[config.mk]
export PLATFORM = asap7
export DESIGN_NAME = dm_cache_ctrl_flat
export DESIGN_NICKNAME = d
export VERILOG_FILES = /design/src/rtl/dm_cache_ctrl_pkg.sv /design/src/rtl/dm_cache_ctrl_if.sv /design/src/rtl/dm_line_store.sv /design/src/rtl/dm_cache_ctrl.sv /design/src/flat_wrapper.sv
export SDC_FILE = /design/constraint.sdc
export NUM_CORES = 1
export LEC_CHECK = 0
export BUFFER_PORTS_ARGS = -buffer_cell BUFx2_ASAP7_75t_R
export CORE_MARGIN = 1.2
export CORE_UTILIZATION = 40
export CORNER = BC
export DETAILED_ROUTE_END_ITERATION = 8
export GPL_ROUTABILITY_DRIVEN = 1
export PLACE_DENSITY = 0.7
export REMOVE_ABC_BUFFERS = 1
export SLEW_MARGIN = 20
export SYNTH_ARGS = -nofsm -noshare
export SYNTH_HDL_FRONTEND = slang
export SYNTH_SLANG_ARGS = --single-unit
[constraint.sdc]
# times in ps, capacitances in fF
create_clock -name clk -period 472 [get_ports clk]
set_input_delay 0 -clock clk [delete_from_list [all_inputs] [get_ports clk]]
set_output_delay 0 -clock clk [all_outputs]
set_load 5 [all_outputs]
[src/rtl/dm_cache_ctrl_pkg.sv]
// Shared definitions for the direct-mapped cache controller: FSM state
// encoding and the memory read/write direction constants.
package dm_cache_ctrl_pkg;

  typedef enum logic [2:0] {
    ST_IDLE,
    ST_LOOKUP,
    ST_MEM_RD,
    ST_MEM_WR,
    ST_RESP
  } state_t;

  localparam logic READ  = 1'b0;
  localparam logic WRITE = 1'b1;

endpackage

[src/rtl/dm_cache_ctrl_if.sv]
// CPU-side request/response port and memory-side access port of the cache.
// The master modport is the environment (CPU plus backing memory); the
// slave modport is the cache controller itself.
interface dm_cache_ctrl_if;

  logic        cpu_req;
  logic        cpu_we;
  logic [31:0] cpu_addr;
  logic [31:0] cpu_wdata;
  logic [31:0] cpu_rdata;
  logic        cpu_ready;

  logic        mem_enable;
  logic        mem_read_write;
  logic [31:0] mem_addr;
  logic [31:0] mem_wdata;
  logic [31:0] mem_rdata;
  logic        mem_ack;

  modport master (
    output cpu_req, cpu_we, cpu_addr, cpu_wdata, mem_rdata, mem_ack,
    input  cpu_rdata, cpu_ready, mem_enable, mem_read_write, mem_addr, mem_wdata
  );

  modport slave (
    input  cpu_req, cpu_we, cpu_addr, cpu_wdata, mem_rdata, mem_ack,
    output cpu_rdata, cpu_ready, mem_enable, mem_read_write, mem_addr, mem_wdata
  );

endinterface

[src/rtl/dm_line_store.sv]
// Line storage for the direct-mapped cache: one valid bit, tag and 32-bit
// data word per line. Reads are combinational; a fill writes valid/tag/data,
// an update rewrites only the data word of a resident line.
module dm_line_store #(
  parameter int NUM_LINES = 16,
  parameter int IDX_W     = 4,
  parameter int TAG_W     = 26
) (
  input  logic             clk,
  input  logic             reset,
  input  logic [IDX_W-1:0] rd_idx,
  output logic             rd_valid,
  output logic [TAG_W-1:0] rd_tag,
  output logic [31:0]      rd_data,
  input  logic             fill_en,
  input  logic             upd_en,
  input  logic [IDX_W-1:0] wr_idx,
  input  logic [TAG_W-1:0] wr_tag,
  input  logic [31:0]      wr_data
);

  logic [NUM_LINES-1:0] valid_q;
  logic [TAG_W-1:0]     tag_q  [NUM_LINES];
  logic [31:0]          data_q [NUM_LINES];

  // Valid bits: cleared asynchronously by reset, set by a line fill
  always_ff @(posedge clk or posedge reset) begin
    if (reset) begin
      valid_q <= '0;
    end else if (fill_en) begin
      valid_q[wr_idx] <= 1'b1;
    end
  end

  // Tag/data arrays: written on fill, data-only rewrite on write hit
  // NOTE: tag and data arrays carry no reset; every read is qualified by the
  // valid bit, so their power-up contents are never observed.
  always_ff @(posedge clk) begin
    if (fill_en) begin
      tag_q[wr_idx]  <= wr_tag;
      data_q[wr_idx] <= wr_data;
    end else if (upd_en) begin
      data_q[wr_idx] <= wr_data;
    end
  end

  assign rd_valid = valid_q[rd_idx];
  assign rd_tag   = tag_q[rd_idx];
  assign rd_data  = data_q[rd_idx];

endmodule

[src/rtl/dm_cache_ctrl.sv]
// Direct-mapped, write-through, no-write-allocate cache controller.
// One request at a time: IDLE -> LOOKUP -> (MEM_RD | MEM_WR) -> RESP.
// cpu_ready/cpu_rdata are registered off RESP, giving a clean one-cycle
// pulse in the cycle after RESP; a request is not accepted during it.
module dm_cache_ctrl
  import dm_cache_ctrl_pkg::*;
#(
  parameter int NUM_LINES = 16,
  parameter int IDX_W     = 4
) (
  input logic            clk,
  input logic            reset,
  dm_cache_ctrl_if.slave bus
);

  localparam int TAG_W = 30 - IDX_W;

  state_t            state_q, state_d;
  logic              we_q;
  logic [31:2]       addr_q;
  logic [31:0]       wdata_q;
  logic              hit_q;
  logic              cpu_ready_q;
  logic [31:0]       cpu_rdata_q;

  logic [IDX_W-1:0]  idx;
  logic [TAG_W-1:0]  tag;
  logic              line_valid;
  logic [TAG_W-1:0]  line_tag;
  logic [31:0]       line_data;
  logic              hit;
  logic              accept;
  logic              fill_en;
  logic              upd_en;
  logic              unused_addr_lsb;

  assign idx             = addr_q[IDX_W+1:2];
  assign tag             = addr_q[31:IDX_W+2];
  assign hit             = line_valid && (line_tag == tag);
  assign accept          = (state_q == ST_IDLE) && bus.cpu_req && !cpu_ready_q;
  assign fill_en         = (state_q == ST_MEM_RD) && bus.mem_ack;
  assign upd_en          = (state_q == ST_MEM_WR) && bus.mem_ack && hit_q;
  assign unused_addr_lsb = ^bus.cpu_addr[1:0];

  dm_line_store #(
    .NUM_LINES (NUM_LINES),
    .IDX_W     (IDX_W),
    .TAG_W     (TAG_W)
  ) u_store (
    .clk      (clk),
    .reset    (reset),
    .rd_idx   (idx),
    .rd_valid (line_valid),
    .rd_tag   (line_tag),
    .rd_data  (line_data),
    .fill_en  (fill_en),
    .upd_en   (upd_en),
    .wr_idx   (idx),
    .wr_tag   (tag),
    .wr_data  (fill_en ? bus.mem_rdata : wdata_q)
  );

  // FSM state register
  // NOTE: sequential state is assigned with <= so every flop samples the
  // pre-edge values of the others, independent of block evaluation order.
  always_ff @(posedge clk or posedge reset) begin
    if (reset) begin
      state_q <= ST_IDLE;
    end else begin
      state_q <= state_d;
    end
  end

  // Request capture in IDLE and hit capture in LOOKUP
  always_ff @(posedge clk or posedge reset) begin
    if (reset) begin
      we_q    <= READ;
      addr_q  <= '0;
      wdata_q <= '0;
      hit_q   <= 1'b0;
    end else begin
      if (accept) begin
        we_q    <= bus.cpu_we;
        addr_q  <= bus.cpu_addr[31:2];
        wdata_q <= bus.cpu_wdata;
      end
      if (state_q == ST_LOOKUP) begin
        hit_q <= hit;
      end
    end
  end

  // Next-state logic and memory port decode
  always_comb begin
    // NOTE: every signal written here gets a default first, so no path
    // through the case statement can infer a latch.
    state_d            = state_q;
    bus.mem_enable     = 1'b0;
    bus.mem_read_write = READ;
    bus.mem_addr       = '0;
    bus.mem_wdata      = '0;
    case (state_q)
      ST_IDLE: begin
        if (accept) state_d = ST_LOOKUP;
      end
      ST_LOOKUP: begin
        if (we_q == WRITE) state_d = ST_MEM_WR;
        else if (hit)      state_d = ST_RESP;
        else               state_d = ST_MEM_RD;
      end
      ST_MEM_RD: begin
        bus.mem_enable = 1'b1;
        bus.mem_addr   = {addr_q, 2'b00};
        if (bus.mem_ack) state_d = ST_RESP;
      end
      ST_MEM_WR: begin
        bus.mem_enable     = 1'b1;
        bus.mem_read_write = WRITE;
        bus.mem_addr       = {addr_q, 2'b00};
        bus.mem_wdata      = wdata_q;
        if (bus.mem_ack) state_d = ST_RESP;
      end
      ST_RESP: begin
        state_d = ST_IDLE;
      end
      default: begin
        state_d = ST_IDLE;
      end
    endcase
  end

  // Registered CPU response: the line already holds the fill or hit data in RESP
  always_ff @(posedge clk or posedge reset) begin
    if (reset) begin
      cpu_ready_q <= 1'b0;
      cpu_rdata_q <= '0;
    end else begin
      cpu_ready_q <= (state_q == ST_RESP);
      cpu_rdata_q <= ((state_q == ST_RESP) && (we_q == READ)) ? line_data : '0;
    end
  end

  assign bus.cpu_ready = cpu_ready_q;
  assign bus.cpu_rdata = cpu_rdata_q;

endmodule
[src/flat_wrapper.sv]
// flat-port wrapper written by rule: the top's interface ports become plain ports
module dm_cache_ctrl_flat import dm_cache_ctrl_pkg::*;
#(
  parameter int NUM_LINES = 16,
  parameter int IDX_W     = 4
)
  (clk, reset, bus_cpu_req, bus_cpu_we, bus_cpu_addr, bus_cpu_wdata, bus_mem_rdata, bus_mem_ack, bus_cpu_rdata, bus_cpu_ready, bus_mem_enable, bus_mem_read_write, bus_mem_addr, bus_mem_wdata);
  dm_cache_ctrl_if bus_i ();
  input logic clk;
  input logic reset;
  input wire logic [$bits(bus_i.cpu_req)-1:0] bus_cpu_req;
  input wire logic [$bits(bus_i.cpu_we)-1:0] bus_cpu_we;
  input wire logic [$bits(bus_i.cpu_addr)-1:0] bus_cpu_addr;
  input wire logic [$bits(bus_i.cpu_wdata)-1:0] bus_cpu_wdata;
  input wire logic [$bits(bus_i.mem_rdata)-1:0] bus_mem_rdata;
  input wire logic [$bits(bus_i.mem_ack)-1:0] bus_mem_ack;
  output wire logic [$bits(bus_i.cpu_rdata)-1:0] bus_cpu_rdata;
  output wire logic [$bits(bus_i.cpu_ready)-1:0] bus_cpu_ready;
  output wire logic [$bits(bus_i.mem_enable)-1:0] bus_mem_enable;
  output wire logic [$bits(bus_i.mem_read_write)-1:0] bus_mem_read_write;
  output wire logic [$bits(bus_i.mem_addr)-1:0] bus_mem_addr;
  output wire logic [$bits(bus_i.mem_wdata)-1:0] bus_mem_wdata;
  assign bus_i.cpu_req = bus_cpu_req;
  assign bus_i.cpu_we = bus_cpu_we;
  assign bus_i.cpu_addr = bus_cpu_addr;
  assign bus_i.cpu_wdata = bus_cpu_wdata;
  assign bus_i.mem_rdata = bus_mem_rdata;
  assign bus_i.mem_ack = bus_mem_ack;
  assign bus_cpu_rdata = bus_i.cpu_rdata;
  assign bus_cpu_ready = bus_i.cpu_ready;
  assign bus_mem_enable = bus_i.mem_enable;
  assign bus_mem_read_write = bus_i.mem_read_write;
  assign bus_mem_addr = bus_i.mem_addr;
  assign bus_mem_wdata = bus_i.mem_wdata;
  dm_cache_ctrl #(.NUM_LINES(NUM_LINES), .IDX_W(IDX_W)) u_core (.clk(clk), .reset(reset), .bus(bus_i));
endmodule
[asap7_excerpts/config.mk]
# Some lines of asap7/config.mk
# The design's config.mk overrides what is set with ?=.
export DONT_USE_CELLS          = *x1p*_ASAP7* *xp*_ASAP7*
export DONT_USE_CELLS          += SDF* ICG*
export PLACE_DENSITY ?= 0.60
export MIN_ROUTING_LAYER       ?= M2
export MIN_CLK_ROUTING_LAYER   ?= M4
export MAX_ROUTING_LAYER       ?= M7
[asap7_excerpts/tech.lef]
# Some lines of asap7/lef/asap7_tech_1x_201209.lef
LAYER M2
  TYPE ROUTING ;
  DIRECTION HORIZONTAL ;
  WIDTH 0.018 ;
  PITCH 0.045 0.036 ;
END M2
LAYER M3
  TYPE ROUTING ;
  DIRECTION VERTICAL ;
  PITCH 0.036 ;
  WIDTH 0.018 ;
END M3
LAYER M4
  TYPE ROUTING ;
  DIRECTION HORIZONTAL ;
  PITCH 0.048 ;
  WIDTH 0.024 ;
END M4
LAYER M5
  TYPE ROUTING ;
  DIRECTION VERTICAL ;
  PITCH 0.048 ;
  WIDTH 0.024 ;
END M5
LAYER M6
  TYPE ROUTING ;
  DIRECTION HORIZONTAL ;
  PITCH 0.064 ;
  WIDTH 0.032 ;
END M6
LAYER M7
  TYPE ROUTING ;
  DIRECTION VERTICAL ;
  PITCH 0.064 ;
  WIDTH 0.032 ;
  TYPE ROUTING ;
  DIRECTION VERTICAL ;
END M7
# Some lines of asap7/lef/asap7sc7p5t_28_R_1x_220121a.lef
SITE asap7sc7p5t
  CLASS CORE ;
  SIZE 0.054 BY 0.270 ;
END asap7sc7p5t
[asap7_excerpts/setRC.tcl]
# Some lines of asap7/setRC.tcl
# kohm/um and fF/um, for estimates until the routed wires are extracted.
set_layer_rc -layer M2 -resistance 4.62311E-02 -capacitance 1.84542E-01
set_layer_rc -layer M3 -resistance 3.63251E-02 -capacitance 1.53955E-01
set_layer_rc -layer M4 -resistance 2.03083E-02 -capacitance 1.89434E-01
set_layer_rc -layer M5 -resistance 1.93005E-02 -capacitance 1.71593E-01
set_layer_rc -layer M6 -resistance 1.18619E-02 -capacitance 1.76146E-01
set_layer_rc -layer M7 -resistance 1.25311E-02 -capacitance 1.47030E-01
set_wire_rc -signal -resistance 3.23151E-02 -capacitance 1.73323E-01
set_wire_rc -clock -resistance 5.13971E-02 -capacitance 1.44549E-01
[asap7_excerpts/cells.lib]
/* Parts of the Liberty data used for synthesis and timing (excerpt, values as in the source). It
   holds, for a selection of cell families, the type with the most total area after synthesis (run
   1). Some cells of the worst setup path after layout (run 1) are included. Delay tables are given
   for some arcs of that path. The other tables are samples, cut to their first index points. Units
   and nominal conditions, the same in each file, are given once. Other cells, attributes and tables
   are omitted. */
/* asap7/lib/NLDM/asap7sc7p5t_AO_RVT_FF_nldm_211120.lib.gz */
library (asap7sc7p5t_AO_RVT_FF_nldm_211120) {
  delay_model : table_lookup;
  capacitive_load_unit (1,ff);
  leakage_power_unit : "1pW";
  time_unit : "1ps";
  voltage_unit : "1V";
  nom_temperature : 0;
  nom_voltage : 0.77;
  operating_conditions (PVT_0P77V_0C) {
    process : 1;
    temperature : 0;
    voltage : 0.77;
  }
  cell (AO21x1_ASAP7_75t_R) {
    area : 0.08748;
    leakage_power () {
      value : 82.0151;
    }
    pin (Y) {
      direction : output;
      function : "(A1 * A2) + (B)";
    }
    pin (A1) {
      direction : input;
      capacitance : 0.620008;
    }
    pin (A2) {
      direction : input;
      capacitance : 0.634173;
    }
    pin (B) {
      direction : input;
      capacitance : 0.634463;
    }
  }
}
/* asap7/lib/NLDM/asap7sc7p5t_INVBUF_RVT_FF_nldm_220122.lib.gz */
library (asap7sc7p5t_INVBUF_RVT_FF_nldm_211120) {
  lu_table_template (delay_template_7x7_x1) {
    variable_1 : input_net_transition;
    variable_2 : total_output_net_capacitance;
  }
  cell (BUFx2_ASAP7_75t_R) {
    area : 0.0729;
    leakage_power () {
      value : 86.9786;
    }
    pin (Y) {
      direction : output;
      function : "A";
    }
    pin (A) {
      direction : input;
      capacitance : 0.577042;
    }
  }
  cell (BUFx3_ASAP7_75t_R) {
    area : 0.08748;
    pin (Y) {
      direction : output;
      function : "A";
      timing () {
        related_pin : "A";
        timing_sense : positive_unate;
        timing_type : combinational;
        cell_fall (delay_template_7x7_x1) {
          index_1 ("5, 10, 20, 40, 80, 160, 320");
          index_2 ("1.44, 2.88, 5.76, 11.52, 23.04, 46.08, 92.16");
          values ( \
            "12.1753, 13.7857, 16.5021, 21.2998, 30.376, 48.2728, 83.9723", \
            "13.7892, 15.4008, 18.1104, 22.91, 31.9999, 49.9048, 85.5989", \
            "16.8735, 18.4813, 21.196, 26.0084, 35.091, 52.977, 88.6855", \
            "21.4569, 23.1935, 26.0286, 30.9357, 40.0614, 57.9568, 93.6266", \
            "27.9178, 29.7985, 32.795, 37.8172, 47.0131, 64.9496, 100.498", \
            "36.7644, 38.8452, 42.1467, 47.4446, 56.6964, 74.5096, 110.114", \
            "49.6091, 51.953, 55.6697, 61.3955, 71.0156, 88.8578, 124.479" \
          );
        }
      }
    }
    pin (A) {
      direction : input;
      capacitance : 0.693513;
    }
  }
}
/* asap7/lib/NLDM/asap7sc7p5t_OA_RVT_FF_nldm_211120.lib.gz */
library (asap7sc7p5t_OA_RVT_FF_nldm_211120) {
  lu_table_template (delay_template_7x7_x1) {
    variable_1 : input_net_transition;
    variable_2 : total_output_net_capacitance;
  }
  cell (OA21x2_ASAP7_75t_R) {
    area : 0.10206;
    leakage_power () {
      value : 118.393;
    }
    pin (Y) {
      direction : output;
      function : "(A1 * B) + (A2 * B)";
      timing () {
        related_pin : "A1";
        timing_sense : positive_unate;
        timing_type : combinational;
        cell_rise (delay_template_7x7_x1) {
          index_1 ("5, 10, 20, 40, 80, 160, 320");
          index_2 ("1.44, 2.88, 5.76, 11.52, 23.04, 46.08, 92.16");
          values ( \
            "15.7801, 18.3333, 22.7067, 30.6648, 46.0091, 76.4574, 137.218", \
            "17.2546, 19.8084, 24.1784, 32.1385, 47.4927, 77.9388, 138.706", \
            "20.0816, 22.6091, 26.9702, 34.9336, 50.287, 80.7305, 141.501", \
            "24.225, 26.8158, 31.2289, 39.2793, 54.6635, 85.1009, 145.87", \
            "29.7245, 32.3504, 36.7253, 44.8101, 60.2376, 90.7811, 151.581", \
            "36.7667, 39.6099, 44.1351, 52.1451, 67.4722, 97.9856, 158.933", \
            "45.6464, 48.9037, 53.8097, 61.9531, 77.3175, 107.738, 168.625" \
          );
        }
      }
    }
    pin (A1) {
      direction : input;
      capacitance : 0.618357;
    }
    pin (A2) {
      direction : input;
      capacitance : 0.64849;
    }
    pin (B) {
      direction : input;
      capacitance : 0.636321;
    }
  }
}
/* asap7/lib/NLDM/asap7sc7p5t_SIMPLE_RVT_FF_nldm_211120.lib.gz */
library (asap7sc7p5t_SIMPLE_RVT_FF_nldm_250407) {
  lu_table_template (delay_template_7x7) {
    variable_1 : input_net_transition;
    variable_2 : total_output_net_capacitance;
  }
  power_lut_template (power_template_7x7) {
    variable_1 : input_transition_time;
    variable_2 : total_output_net_capacitance;
  }
  cell (AND3x1_ASAP7_75t_R) {
    area : 0.08748;
    pin (Y) {
      direction : output;
      function : "(A * B * C)";
      timing () {
        related_pin : "B";
        timing_sense : positive_unate;
        timing_type : combinational;
        cell_rise (delay_template_7x7) {
          index_1 ("5, 10, 20, 40, 80, 160, 320");
          index_2 ("0.72, 1.44, 2.88, 5.76, 11.52, 23.04, 46.08");
          values ( \
            "16.7725, 19.377, 23.8259, 31.8249, 47.072, 77.2787, 137.556", \
            "17.7186, 20.3156, 24.7689, 32.771, 48.0234, 78.2219, 138.515", \
            "19.5793, 22.1907, 26.653, 34.652, 49.9277, 80.1295, 140.418", \
            "22.2795, 24.9614, 29.5257, 37.6974, 53.023, 83.2383, 143.532", \
            "26.2325, 28.9676, 33.5729, 41.7565, 57.2065, 87.5833, 147.897", \
            "31.7725, 34.6854, 39.4779, 47.7063, 63.1082, 93.4879, 153.993", \
            "39.2848, 42.629, 47.7858, 56.3258, 71.9671, 102.407, 162.912" \
          );
        }
      }
    }
    pin (A) {
      direction : input;
      capacitance : 0.653322;
    }
    pin (B) {
      direction : input;
      capacitance : 0.612447;
    }
    pin (C) {
      direction : input;
      capacitance : 0.645417;
    }
  }
  cell (NAND2x1_ASAP7_75t_R) {
    area : 0.08748;
    cell_leakage_power : 73.0228;
    leakage_power () {
      value : 73.0228;
    }
    pin (Y) {
      direction : output;
      function : "(!A) + (!B)";
      internal_power () {
        related_pin : "B";
        rise_power (power_template_7x7) {
          index_1 ("5, 10");
          index_2 ("0.72, 1.44, 2.88");
          values ( \
            "0.258992, 0.283162, 0.305277", \
            "0.236216, 0.257186, 0.281577" \
          );
        }
      }
    }
    pin (A) {
      direction : input;
      capacitance : 1.07898;
    }
    pin (B) {
      direction : input;
      capacitance : 1.08055;
    }
  }
}
/* asap7/lib/NLDM/asap7sc7p5t_SEQ_RVT_FF_nldm_220123.lib */
library (asap7sc7p5t_SEQ_RVT_FF_nldm_220123) {
  power_lut_template (passive_power_template_7x1) {
    variable_1 : input_transition_time;
  }
  cell (DFFHQNx1_ASAP7_75t_R) {
    area : 0.2916;
    leakage_power () {
      value : 150.698;
    }
    pin (QN) {
      direction : output;
      function : "IQN";
    }
    pin (CLK) {
      direction : input;
      capacitance : 0.52201;
      internal_power () {
        when : "(!D * !QN)";
        fall_power (passive_power_template_7x1) {
          index_1 ("5, 10");
          values ( \
            "0.729938, 0.724046" \
          );
        }
      }
    }
    pin (D) {
      direction : input;
      capacitance : 0.62135;
    }
    ff (IQN,IQNN) {
      clocked_on : "CLK";
      next_state : "!D";
    }
  }
}
# Word-level counts from Yosys, hierarchy flattened
# Memory sizes are Yosys's and may differ from the RTL's.
# Index checks and enable logic that the tools add are counted.
# classes
magnitude_cmp	2
n_eq_ne	7
muxes	21
n_bitwise	3
n_reduce_logical	12
# ops
cell	n
$mux W32	5
$eq A26 B26 Y1	1
$or A16 B16 Y16	1
$mux W3	4
$mux W1	9
$pmux W3 S3	1
$logic_and A1 B1 Y1	8
$eq A3 B2 Y1 const B	2
$lt A4 B5 Y1 const B	1
$bmux W1 S4	1
$demux W1 S4	1
$ge A4 B1 Y1 const B	1
$ne A2 B1 Y1 const B	2
$eq A3 B1 Y1 const B	1
$eq A3 B3 Y1 const B	1
$logic_not A3 Y1	1
$reduce_and A2 Y1	1
$reduce_or A2 Y1	1
$logic_not A1 Y1	1
$not A1 Y1	1
$or A1 B1 Y1	1
# word_totals
ff_bits	116
mem_bits_rw	928
in_bits	101
output_inout_bits	99
wordCells	55
mem_count	2
# mem_list
memory	words	word_bits	rd	rd_clocked_by_memory_dff	write_ports	line	rtl
u_core.u_store.data_q	16	32	1	0	1	dm_line_store.sv:24	logic [31:0] data_q [NUM_LINES];
u_core.u_store.tag_q	16	26	1	0	1	dm_line_store.sv:23	logic [TAG_W-1:0] tag_q [NUM_LINES];

# Depth between registers and ports, before layout
# Gate-level depths: netlist (run 1).
# logic_depth
word_depth	7
depth_mapped	13

# Cells and area by module
# From an unflattened synthesis (run 1), not the netlist that was laid out.
# hier_totals
cells_unflattened	5507
area_unflattened_um2	708.180
# by_module_without_submodules
module	n_inst	cells_per_inst	area_per_inst_um2	seq_area_each_um2
dm_line_store	1	4950	630.133	276.670
dm_cache_ctrl	1	557	78.047	37.908

# Least setup slack after synthesis (run 1)
# No wires, ideal clock.
# synth_timing
path_type	flip-flop to flip-flop
startpoint	register u_core.addr_q[5] (netlist name)
endpoint	register u_core.state_q[2]
setup_ps	14.9
arrival_time_ps	294.6
required_ps	457.1
slack_ps	162.6
path_stages_with_launch	11
n_path_buf	2
path_cell_list	DFFASRHQNx1 BUFx2 NOR2x1 BUFx2 AO33x2 OAI21x1 AND5x1 AND5x1 AND5x2 AND5x2 AO32x2
# synth_between
elab_chain_len	6
elab_cells_between_ends	8
classes_between	1 x eq/ne; 5 x mux; 1 x reduce/logical; 1 x memory
# synth_lines
item	line	rtl
start, declared	dm_cache_ctrl.sv:20	logic [31:2] addr_q;
start signal, assigned	dm_cache_ctrl.sv:84	addr_q <= bus.cpu_addr[31:2];
$mem_v2 Z16 W26 / $bmux W1 S4 (equally long branches)	--	
$eq A26 B26 Y1 / $mux W1 (equally long branches)	dm_cache_ctrl.sv:39, dm_line_store.sv:47	
$logic_and A1 B1 Y1 *	dm_cache_ctrl.sv:39	assign hit = line_valid && (line_tag == tag);
$mux W3 *	dm_cache_ctrl.sv:108	else if (hit) state_d = ST_RESP;
$mux W3 *	dm_cache_ctrl.sv:107	if (we_q == WRITE) state_d = ST_MEM_WR;
$pmux W3 S3 *	dm_cache_ctrl.sv:102	case (state_q)
end signal, assigned	dm_cache_ctrl.sv:70	state_q <= state_d;
end, declared	dm_cache_ctrl.sv:18	state_t state_q, state_d;
# Every way passes the cells marked *; elsewhere a longest branch is shown, timed or not. The select of a mux whose other input is x is not followed.
# A chain may end at the register's enable or synchronous reset.

# Worst setup path after layout (run 1)
# layout_timing
startpoint	register u_core.addr_q[3] (netlist name)
endpoint	register u_core.cpu_rdata_q[22] (netlist: u_core.bus.cpu_rdata[22])
# layout_between
elab_chain_len	2
# layout_lines
item	line	rtl
$mem_v2 Z16 W32	--	
$mux W32	dm_cache_ctrl.sv:139	cpu_rdata_q <= ((state_q == ST_RESP) && (we_q == READ)) ? line_data : '0;
end signal, assigned	dm_cache_ctrl.sv:139	
end, declared	dm_cache_ctrl.sv:24	logic [31:0] cpu_rdata_q;
# Every way passes these cells.

# Use of the excerpt's cells after synthesis (run 1)
# synth_cell_usage
cell	n	total_area_um2
DFFHQNx1	928	270.605
NAND2x1	1046	91.504
OA21x2	829	84.608
BUFx2	494	36.013
AO21x1	391	34.205
AND3x1	83	7.261
BUFx3	23	2.012
other types (32)	1867	203.201
all cells	5661	729.408

# Worst setup path after layout (run 1), arc by arc
# Loads are pin plus wire capacitance. Wire resistance can move a delay away from a plain table lookup.
# layout_launch
path_type	flip-flop to flip-flop
launch_clock_arrival_ps	76.9
# layout_arcs
cell	arc	edge_in_out	wire_delay_in_ps	in_slew_ps	fanout	output_load_fF	arc_delay_ps	t_out_ps
DFFASRHQNx1	CLK to QN	rise to fall	0.0	14.8	4	8.71	66.0	142.8
BUFx6f	A to Y	fall to fall	2.0	58.8	33	31.46	30.3	175.2
BUFx3	A to Y	fall to fall	13.8	54.2	43	41.02	52.5	241.4
BUFx6f	A to Y	fall to fall	6.4	80.8	123	116.79	38.4	286.3
NAND2x1	A to Y	fall to rise	134.7	425.0	1	0.53	55.0	475.9
OA211x2	B to Y	rise to rise	0.0	52.7	1	0.86	26.8	502.7
OR3x1	C to Y	rise to rise	0.1	17.4	1	1.37	16.0	518.8
AND3x1	B to Y	rise to rise	0.2	13.3	1	0.62	18.0	537.0
OA21x2	A1 to Y	rise to rise	0.0	10.0	1	1.49	17.3	554.3
# layout_capture
arrival_time_ps	554.6
required_ps	531.0
slack_ps	-23.7

==> results.toml, run 1 <==
[timing]
fin_worst_skew_ps = 11.0
final-hold-violation-count = 0
worst_slack_ps = -23.7
finalMaxSlewViolations = 79
rsz0062_at_grt = "false"
fin_crit_sh = 1.05
finalSetupViolCount = 9
setup_tns_ps = -168
max_slew_margin = -0.375
clock.fmax_ghz = 2.02
tightest_slew_ps = 440
fin_crit_ps = 496

[synthesis]
synth_area_leaders = "DFFHQNx1, NAND2x1, OA21x2, OA211x2, DFFASRHQNx1"
ys_top_cells_by_count = "NAND2x1, DFFHQNx1, OA21x2"
async_flop_share = 0.111
yosys.area.top_type = "DFFHQNx1"
synth_fa_ha_area_frac = 0
synth_top_area_frac = 0.371
synth_cells = 5661
yosysMostFrequentCell = "NAND2x1"
synth_area_um2 = 729
synth_xor_area_frac = 0.00110
yosysSeqAreaShare = 0.431
synthFlopType = "DFFHQNx1"
synth_seq_cells = 1044
synth_compound_area_frac = 0.276
syn_avg_cell_area_um2 = 0.129
yosys_warnings = 1
synth_cell_types = 39
yosys.area_share.simple = 0.211
synth_comb_area_leader = "compound AO/OA/AOI/OAI gates"

[detailed_routing]
drc = 0
vias_per_cell = 8.05
wl_um = 18300
wl_per_cell_um = 2.77
vias = 53100
drtIter0Drc = 1208
ant_nets = 0
firstDrtPassIters = 5

[critical_path]
reg2reg_to = "u_core.bus.cpu_rdata[22]$_DFF_PP0_"
r2r_start = "u_core.addr_q[3]$_DFFE_PP0P_"
crit_type = "reg -> reg"
path_max_fanout = 123
worstPathArrival_ps = 555
r2r_slack_ps = -24
critical-path-top-delay-family = "buffers and inverters"
cp-end-kind = "flop"
slowest_stage = "DFFASRHQNx1"
reg2reg_depth = 8
crit_buf_inv = 3
path_cells = "BUFx6f -> BUFx3 -> BUFx6f -> NAND2x1 -> OA211x2 -> OR3x1 -> AND3x1 -> OA21x2"
required_ps = 531
startpoint = "u_core.addr_q[3]$_DFFE_PP0P_"
slowest_delay_ps = 66
start_kind = "flop"
cp_common_cell = "BUFx6f"

[floorplanning]
start_util = 0.403
dieWidth_um = 45.1
placementRows = 157
dieArea_mm2 = 0.00203
num_io_pins = 200
core_area_mm2 = 0.00181
die_h_um = 45.1

[pwr]
ir_worst_vdd_v = 0.00863
power_density_mw_per_mm2 = 22600
leakage_nw = 521

[finish]
fin_nets = 6262
drive_above_1_share = 0.403
multi_input_area_um2 = 357
n_antenna_cell = 0
regArea_um2 = 315
fill_cells = 8348
area_delta_synth_final_pct = 10.4

[placement]
dp_hpwl_um = 10700
pre_cts_ws_ps = 74.3
port_buffers = 195
place_congestion = 0.565

[clocking]
h-tree-depth = 2
clk_pin_slew_worst_paths_ps = 15
tritoncts = "built"
cts_setup_buffers = 0
cts_resized = 0
cts.sinks = 1044
cts_root_buffer = "BUFx16f"
clock_latency_ps = 77
numCtsBuffers = 54
cts.path.max_buffers = 3

[status]
failed_checks = "max-slew violations, negative setup slack"
status = "finished with violations"

[hold_path]
worstHoldEndpoint = "u_core.u_store.data_q[15][23]$_DFFE_PP_"
hold_depth = 5
min_from = "bus_mem_rdata[23]"
min_path_type = "in -> reg"

[global_route]
grtUsageTotal = 0.104
grt_max_degree = 124
grt_pass1_wl_um = 27100
grt_pass1_vias = 47300
grt_overflow = 0

[job]
maxCapViolations = 0
placed cells by master (no fill, tap or decap), types with 37 or more instances in the layout:
| cell type | netlist | layout |
|---|---|---|
| BUFx3 | 23 | 98 |
| OA21x2 | 829 | 829 |
| NOR2x1 | 127 | 126 |
| BUFx24 | 0 | 52 |
| OR3x1 | 150 | 149 |
| AO33x2 | 37 | 37 |
| AOI21x1 | 222 | 222 |
| AND2x2 | 240 | 240 |
| AO21x1 | 391 | 391 |
| BUFx2 | 494 | 732 |
| TIEHIx1 | 1 | 116 |
| DFFASRHQNx1 | 116 | 116 |
| DFFHQNx1 | 928 | 928 |
| INVx1 | 432 | 428 |
| AND3x1 | 83 | 82 |
| NAND2x1 | 1046 | 1039 |
| OA211x2 | 392 | 392 |
area by class of cell:
class | instances | area share
sequential | 1044 | 0.391
inverter | 433 | 0.0237
multi-input combinational | 3654 | 0.443
tie | 118 | 0.00641
timing repair buffer | 856 | 0.0824
clock buffer | 83 | 0.0355
clock inverter | 19 | 0.00375
tap | 393 | 0.0142
kinds of logic (layout without fill, tap and decap cells):
group / Yosys count / after routing
flops: 1044 / 1044
simple gates: 1734 / 1734
compound gates: 1915 / 1915
buf+inv: 961 / 1391
xor+xnor: 5 / 5
other cells: 2 / 118
worst max-delay path by stage:
stage,end,cells after the start
floorplan,u_core.u_store.data_q[2][31]$_DFFE_PP_,5
global placement,u_core.state_q[2]$_DFFE_PP0P_,10
detailed placement,u_core.state_q[2]$_DFFE_PP0P_,10
CTS,u_core.state_q[2]$_DFFE_PP0P_,11
global route,u_core.state_q[2]$_DFFE_PP0P_,11
finish,u_core.bus.cpu_rdata[22]$_DFF_PP0_,8
through the flow:
step / power, mW / hold WS [ps] / area, µm² / std cells / utilization
2_1_floorplan: 13.7 / 4.88 / 695 / 5249 / -
3_3_place_gp: 14.8 / 16.4 / 735 / 5969 / 0.406
3_5_place_dp: 14.9 / 16.4 / 735 / 5969 / 0.406
4_1_cts: 18.1 / 0.0640 / 805 / 6600 / 0.445
5_1_grt: 18.7 / 4.42 / 805 / 6600 / 0.445
6_report: 18.2 / 9.31 / 805 / 6600 / 0.445
power by group:
| group | internal [mW] | switching [mW] |
|---|---|---|
| registers | 5.73 | 0.997 |
| logic | 4.23 | 4.14 |
| clock network | 1.84 | 1.26 |
| total | 11.8 | 6.40 |
state kept, by name (all words and copies together) (netlist names):
register and count:
u_core.bus.cpu_rdata 32, u_core.addr_q 30, u_core.u_store.tag_q 416, u_core.u_store.valid_q 16, u_core.wdata_q 32, u_core.u_store.data_q 512
u_core.hit_q 1, u_core.we_q 1, u_core.state_q 3, u_core.bus.cpu_ready 1
worst register-to-register path, stage delays in order (launching register included):
cell,delay [ps]
DFFASRHQNx1,66
BUFx6f,32
BUFx3,66
BUFx6f,45
NAND2x1,190
OA211x2,27
OR3x1,16
AND3x1,18
OA21x2,17
metal layers:
layer	up-vias	track usage	wire (µm)
M1	19800	-	-
M2	29800	0.244	6830
M3	3311	0.224	9220
M4	234	0.0200	1900
M5	0	0.0128	313
M6	0	0	0
M7	-	0	0
what timing repair did:
item,4_1_cts,5_1_grt
endpoints found under the setup margin,0,0
endpoints found under the hold margin,623,0
hold buffers,529,0
Note: power is estimated with default switching activity, not from simulation.
==> inputs of run 2 (changes only) <==
CORE_MARGIN = default   (was 1.2)
RECOVER_POWER = 100   (was default)
==> results.toml, run 2 (same netlist as run 1, synthesis figures left out) <==
[status]
status = "finished with violations"
failed_checks = "max-capacitance violations"

[job]
maxCapViolations = 1

[clocking]
clock_latency_ps = 78
h-tree-depth = 2
clk_pin_slew_worst_paths_ps = 14
cts-hold-fix-buffers = 531
tritoncts = "built"
cts.sinks = 1044
cts_root_buffer = "BUFx16f"
cts_resized = 0
cts.path.max_buffers = 3
cts_setup_buffers = 0
numCtsBuffers = 54

[pwr]
clkPwrFrac = 0.168
ir_worst_vdd_v = 0.00816
switchingPower_mw = 6.38
pwr-share-seq = 0.372
power_density_mw_per_mm2 = 22600
sw_frac_of_total = 0.352
leakage_nw = 517
power.internal_mw = 11.7
power_mw = 18.1
p_comb_frac = 0.460

[critical_path]
cp-end-kind = "flop"
r2r_slack_ps = 28
path_cells = "INVx1 -> BUFx6f -> OA211x2 -> NOR2x1 -> AND3x1 -> OR5x1 -> AND5x1 -> AND5x2 -> AND5x1 -> AO32x2"
crit_type = "reg -> reg"
slowest_stage = "OA211x2"
slowest_delay_ps = 64
worstPathArrival_ps = 507
path_max_fanout = 92
required_ps = 535
start_kind = "flop"
cp_common_cell = "AND5x1"

[timing]
finalSetupViolCount = 0
fin_crit_ps = 444
fin_crit_sh = 0.942
finalMaxSlewViolations = 0
fin_worst_skew_ps = 9.94
whs_ps = 6.85
final-hold-violation-count = 0
max_slew_margin = 0.142
rsz0062_at_grt = "false"
clock.fmax_ghz = 2.25
tightest_slew_ps = 275

[detailed_routing]
drtIter0Drc = 1130
firstDrtPassIters = 4
ant_nets = 0
vias = 53000
wl_per_cell_um = 2.74
vias_per_cell = 8.02
wl_um = 18100
drc = 0

[floorplanning]
core_area_mm2 = 0.00181
dieWidth_um = 44.7
num_io_pins = 200
start_util = 0.403
die_h_um = 44.7
placementRows = 157
dieArea_mm2 = 0.00200

[placement]
port_buffers = 195
place_congestion = 0.567
dp_hpwl_um = 10600

[global_route]
grt_overflow = 0
grt_max_degree = 100
grt_pass1_vias = 47000
grtUsageTotal = 0.105
grt_pass1_wl_um = 26800

[finish]
fin_nets = 6273
reg_top3 = "u_core.u_store.data_q: 512 flops, u_core.u_store.tag_q: 416 flops"
final_cell_mix = "NAND2x1, DFFHQNx1, OA21x2"
largest_register_ffs = 512
fill_cells = 8355
final_common_cell = "NAND2x1"
top_register = "u_core.u_store.data_q"
n_antenna_cell = 0
area_delta_synth_final_pct = 10.1
drive_above_1_share = 0.402

[hold_path]
min_path_type = "in -> reg"
run 2: cell count changes in the layout (fill, tap and decap cells not counted), sizes merged:
cell and change:
BUF +8, CKINVDC -1, INV +3
run 2: worst max-delay path, delay by kind of cell, from the launching register on:
kind / cells / cell delay (ps)
AOI/OAI and AO/OA: 2 / 90
buffers and inverters: 2 / 97
DFF: 1 / 57
and+or+nand+nor: 6 / 147
run 2: worst paths after layout:
| check | start | end | depth (start not counted) |
|---|---|---|---|
| setup / recovery | u_core.addr_q[2]$_DFFE_PP0P_ | u_core.state_q[2]$_DFFE_PP0P_ | 10 |
| hold / removal | bus_cpu_req | u_core.state_q[0]$_DFFE_PP0P_ | 6 |
| setup reg to reg | u_core.addr_q[2]$_DFFE_PP0P_ | u_core.state_q[2]$_DFFE_PP0P_ | 10 |
| hold reg to reg | u_core.u_store.tag_q[10][2]$_DFFE_PP_ | u_core.u_store.tag_q[10][2]$_DFFE_PP_ | 1 |
| max in group asynchronous | reset | u_core.addr_q[25]$_DFFE_PP0P_ | 9 |
| min in group asynchronous | reset | u_core.wdata_q[26]$_DFFE_PP0P_ | 8 |
run 2: cell type report:
cell class / instances / area (µm²) / area share
inverters: 433 / 19.0 / 0.0237
clock buffers: 80 / 27.9 / 0.0347
multi-input cells: 3654 / 356 / 0.444
flip-flops and latches: 1044 / 315 / 0.392
clock inverters: 21 / 2.84 / 0.00354
tie cells: 118 / 5.16 / 0.00643
well taps: 393 / 11.5 / 0.0143
repair buffers: 867 / 65.8 / 0.0819
run 2: power groups by stage:
stage	combinational, mW	clock [mW]	sequential, mW
after floorplan	6.49	0	7.20
after global placement	7.94	0	6.85
after detailed placement	7.99	0	6.86
after CTS	8.26	3.06	6.74
after global routing	8.65	3.15	6.80
final	8.34	3.05	6.74
run 2: per-layer routing:
metal / routed length, µm / vias up / GRT usage
M7: 0 / - / 0
M6: 3 / 0 / 0
M5: 338 / 4 / 0.0140
M4: 1840 / 275 / 0.0208
M3: 9040 / 3276 / 0.223
M2: 6900 / 29700 / 0.252
M1: - / 19800 / -
run 2: through the flow:
stage | cell area, µm² | utilization | TNS, ps | setup WS [ps] | std cells
floorplan | 695 | - | -2091920 | -3200 | 5249
global placement | 736 | 0.407 | 0 | 78.4 | 5978
detailed placement | 736 | 0.407 | 0 | 75.8 | 5978
CTS | 805 | 0.445 | 0 | 73.4 | 6610
global route | 803 | 0.444 | 0 | 25.9 | 6610
finish | 803 | 0.444 | 0 | 27.6 | 6610
==> inputs of run 3 (changes only) <==
REMOVE_ABC_BUFFERS = default   (was 1)
==> results.toml, run 3 (same netlist as run 1, synthesis figures left out) <==
[status]
status = "finished with violations"
failed_checks = "max-slew violations"

[finish]
design_area_um2 = 804
reg_top3 = "u_core.u_store.data_q: 512 flops, u_core.u_store.tag_q: 416 flops"
final_util = 0.444
final_cell_mix = "NAND2x1, DFFHQNx1, OA21x2"
top_register = "u_core.u_store.data_q"
drive_above_1_share = 0.403
area_delta_synth_final_pct = 10.2
n_antenna_cell = 0
final_common_cell = "NAND2x1"
final_cells = 6626
fin_nets = 6292
largest_register_ffs = 512

[clocking]
cts_root_buffer = "BUFx16f"
cts.path.max_buffers = 3
cts_resized = 0
cts.sinks = 1044
tritoncts = "built"
clk_pin_slew_worst_paths_ps = 22
numCtsBuffers = 54
h-tree-depth = 2
clock_latency_ps = 82

[placement]
dp_cells = 5961
placed_cell_area_um2 = 735
place_congestion = 0.580
pre_cts_ws_ps = 68.5
port_buffers = 195
dp_hpwl_um = 11200

[timing]
final-hold-violation-count = 0
finalMaxSlewViolations = 76
fin_crit_ps = 456
max_slew_margin = -0.162
finalSetupViolCount = 0
rsz0062_at_grt = "false"
fin_worst_skew_ps = 10.8
whs_ps = 7.09
setup_tns_ps = 0
worst_slack_ps = 16.0
tightest_slew_ps = 372
fin_crit_sh = 0.966
clock.fmax_ghz = 2.19

[critical_path]
path_max_fanout = 88
worstPathArrival_ps = 516
required_ps = 532
path_cells = "BUFx6f -> BUFx2 -> NAND2x1 -> OA211x2 -> OR3x1 -> OA211x2 -> OA21x2"
start_kind = "flop"
reg2reg_depth = 7
slowest_stage = "BUFx2"
crit_cells = 7
crit_buf_inv = 2
cp-end-kind = "flop"
cp_common_cell = "OA211x2"
crit_type = "reg -> reg"
critical-path-top-delay-family = "buffers and inverters"
slowest_delay_ps = 82

[job]
maxCapViolations = 0

[hold_path]
hold_depth = 5
min_path_type = "in -> reg"

[floorplanning]
dieArea_mm2 = 0.00200
num_io_pins = 200
start_util = 0.403
placementRows = 157
core_area_mm2 = 0.00181
dieWidth_um = 44.7
die_h_um = 44.7

[detailed_routing]
wl_m2_um = 6980
drtIter0Drc = 1214
m4_length_um = 2180
drc = 0
wl_um = 19100
firstDrtPassIters = 4
vias_per_cell = 8.18
vias = 54200
wl_per_cell_um = 2.88
m3_length_um = 9440
ant_nets = 0

[pwr]
leakage_nw = 517
power_mw = 18.2
ir_worst_vdd_v = 0.00900
power_density_mw_per_mm2 = 22600

[global_route]
grt_overflow = 0
grtUsageTotal = 0.110
grt_max_degree = 137
grt_pass1_wl_um = 27900
grt_pass1_vias = 47200
==> run 3: worst reg2reg max path, stage delays in order (launching register included) <==
cell,delay (ps)
DFFASRHQNx1,81
BUFx6f,35
BUFx2,116
NAND2x1,131
OA211x2,26
OR3x1,13
OA211x2,19
OA21x2,17
==> run 3: path summary, 6_finish.rpt <==
kind / startpoint / to / slack [ps]
worst min-delay path: bus_mem_rdata[17] / u_core.u_store.data_q[7][17]$_DFFE_PP_ / 7
worst min register to register: u_core.u_store.tag_q[10][8]$_DFFE_PP_ / u_core.u_store.tag_q[10][8]$_DFFE_PP_ / 35
min in group asynchronous: reset / u_core.wdata_q[29]$_DFFE_PP0P_ / 14
worst max-delay path: u_core.addr_q[3]$_DFFE_PP0P_ / u_core.bus.cpu_rdata[2]$_DFF_PP0_ / 16
max in group asynchronous: reset / u_core.bus.cpu_rdata[14]$_DFF_PP0_ / 286
worst max register to register: u_core.addr_q[3]$_DFFE_PP0P_ / u_core.bus.cpu_rdata[2]$_DFF_PP0_ / 16
==> run 3: metal layers <==
layer	share of wire	global-route usage	vias up
M5	0.025	0.0183	10
M2	0.37	0.262	30300
M3	0.49	0.232	3674
M4	0.11	0.0228	380
M6	0.00073	0.0000306	2
M7	0.00016	0.000165	-
M1	-	-	19800
==> run 3: area by class of cell <==
class	instances	area [µm²]
clock buffers	76	26.3
clock inverters	22	2.87
fillers	8289	1000
inverters	433	19.0
multi-input cells	3654	356
flip-flops and latches	1044	315
well taps	393	11.5
tie cells	118	5.16
repair buffers	886	67.8
==> run 3: what timing repair did <==
| item | in CTS | in global routing |
|---|---|---|
| endpoints found under the hold margin | 694 | 0 |
| setup buffers | 0 | 0 |
| hold buffers | 565 | 0 |
==> run 3: where the power goes <==
part	leakage (nW)	switching [mW]	internal, mW
clock network	28.5	1.25	1.69
logic	343	4.15	4.26
registers	146	1.06	5.73
total	517	6.46	11.7
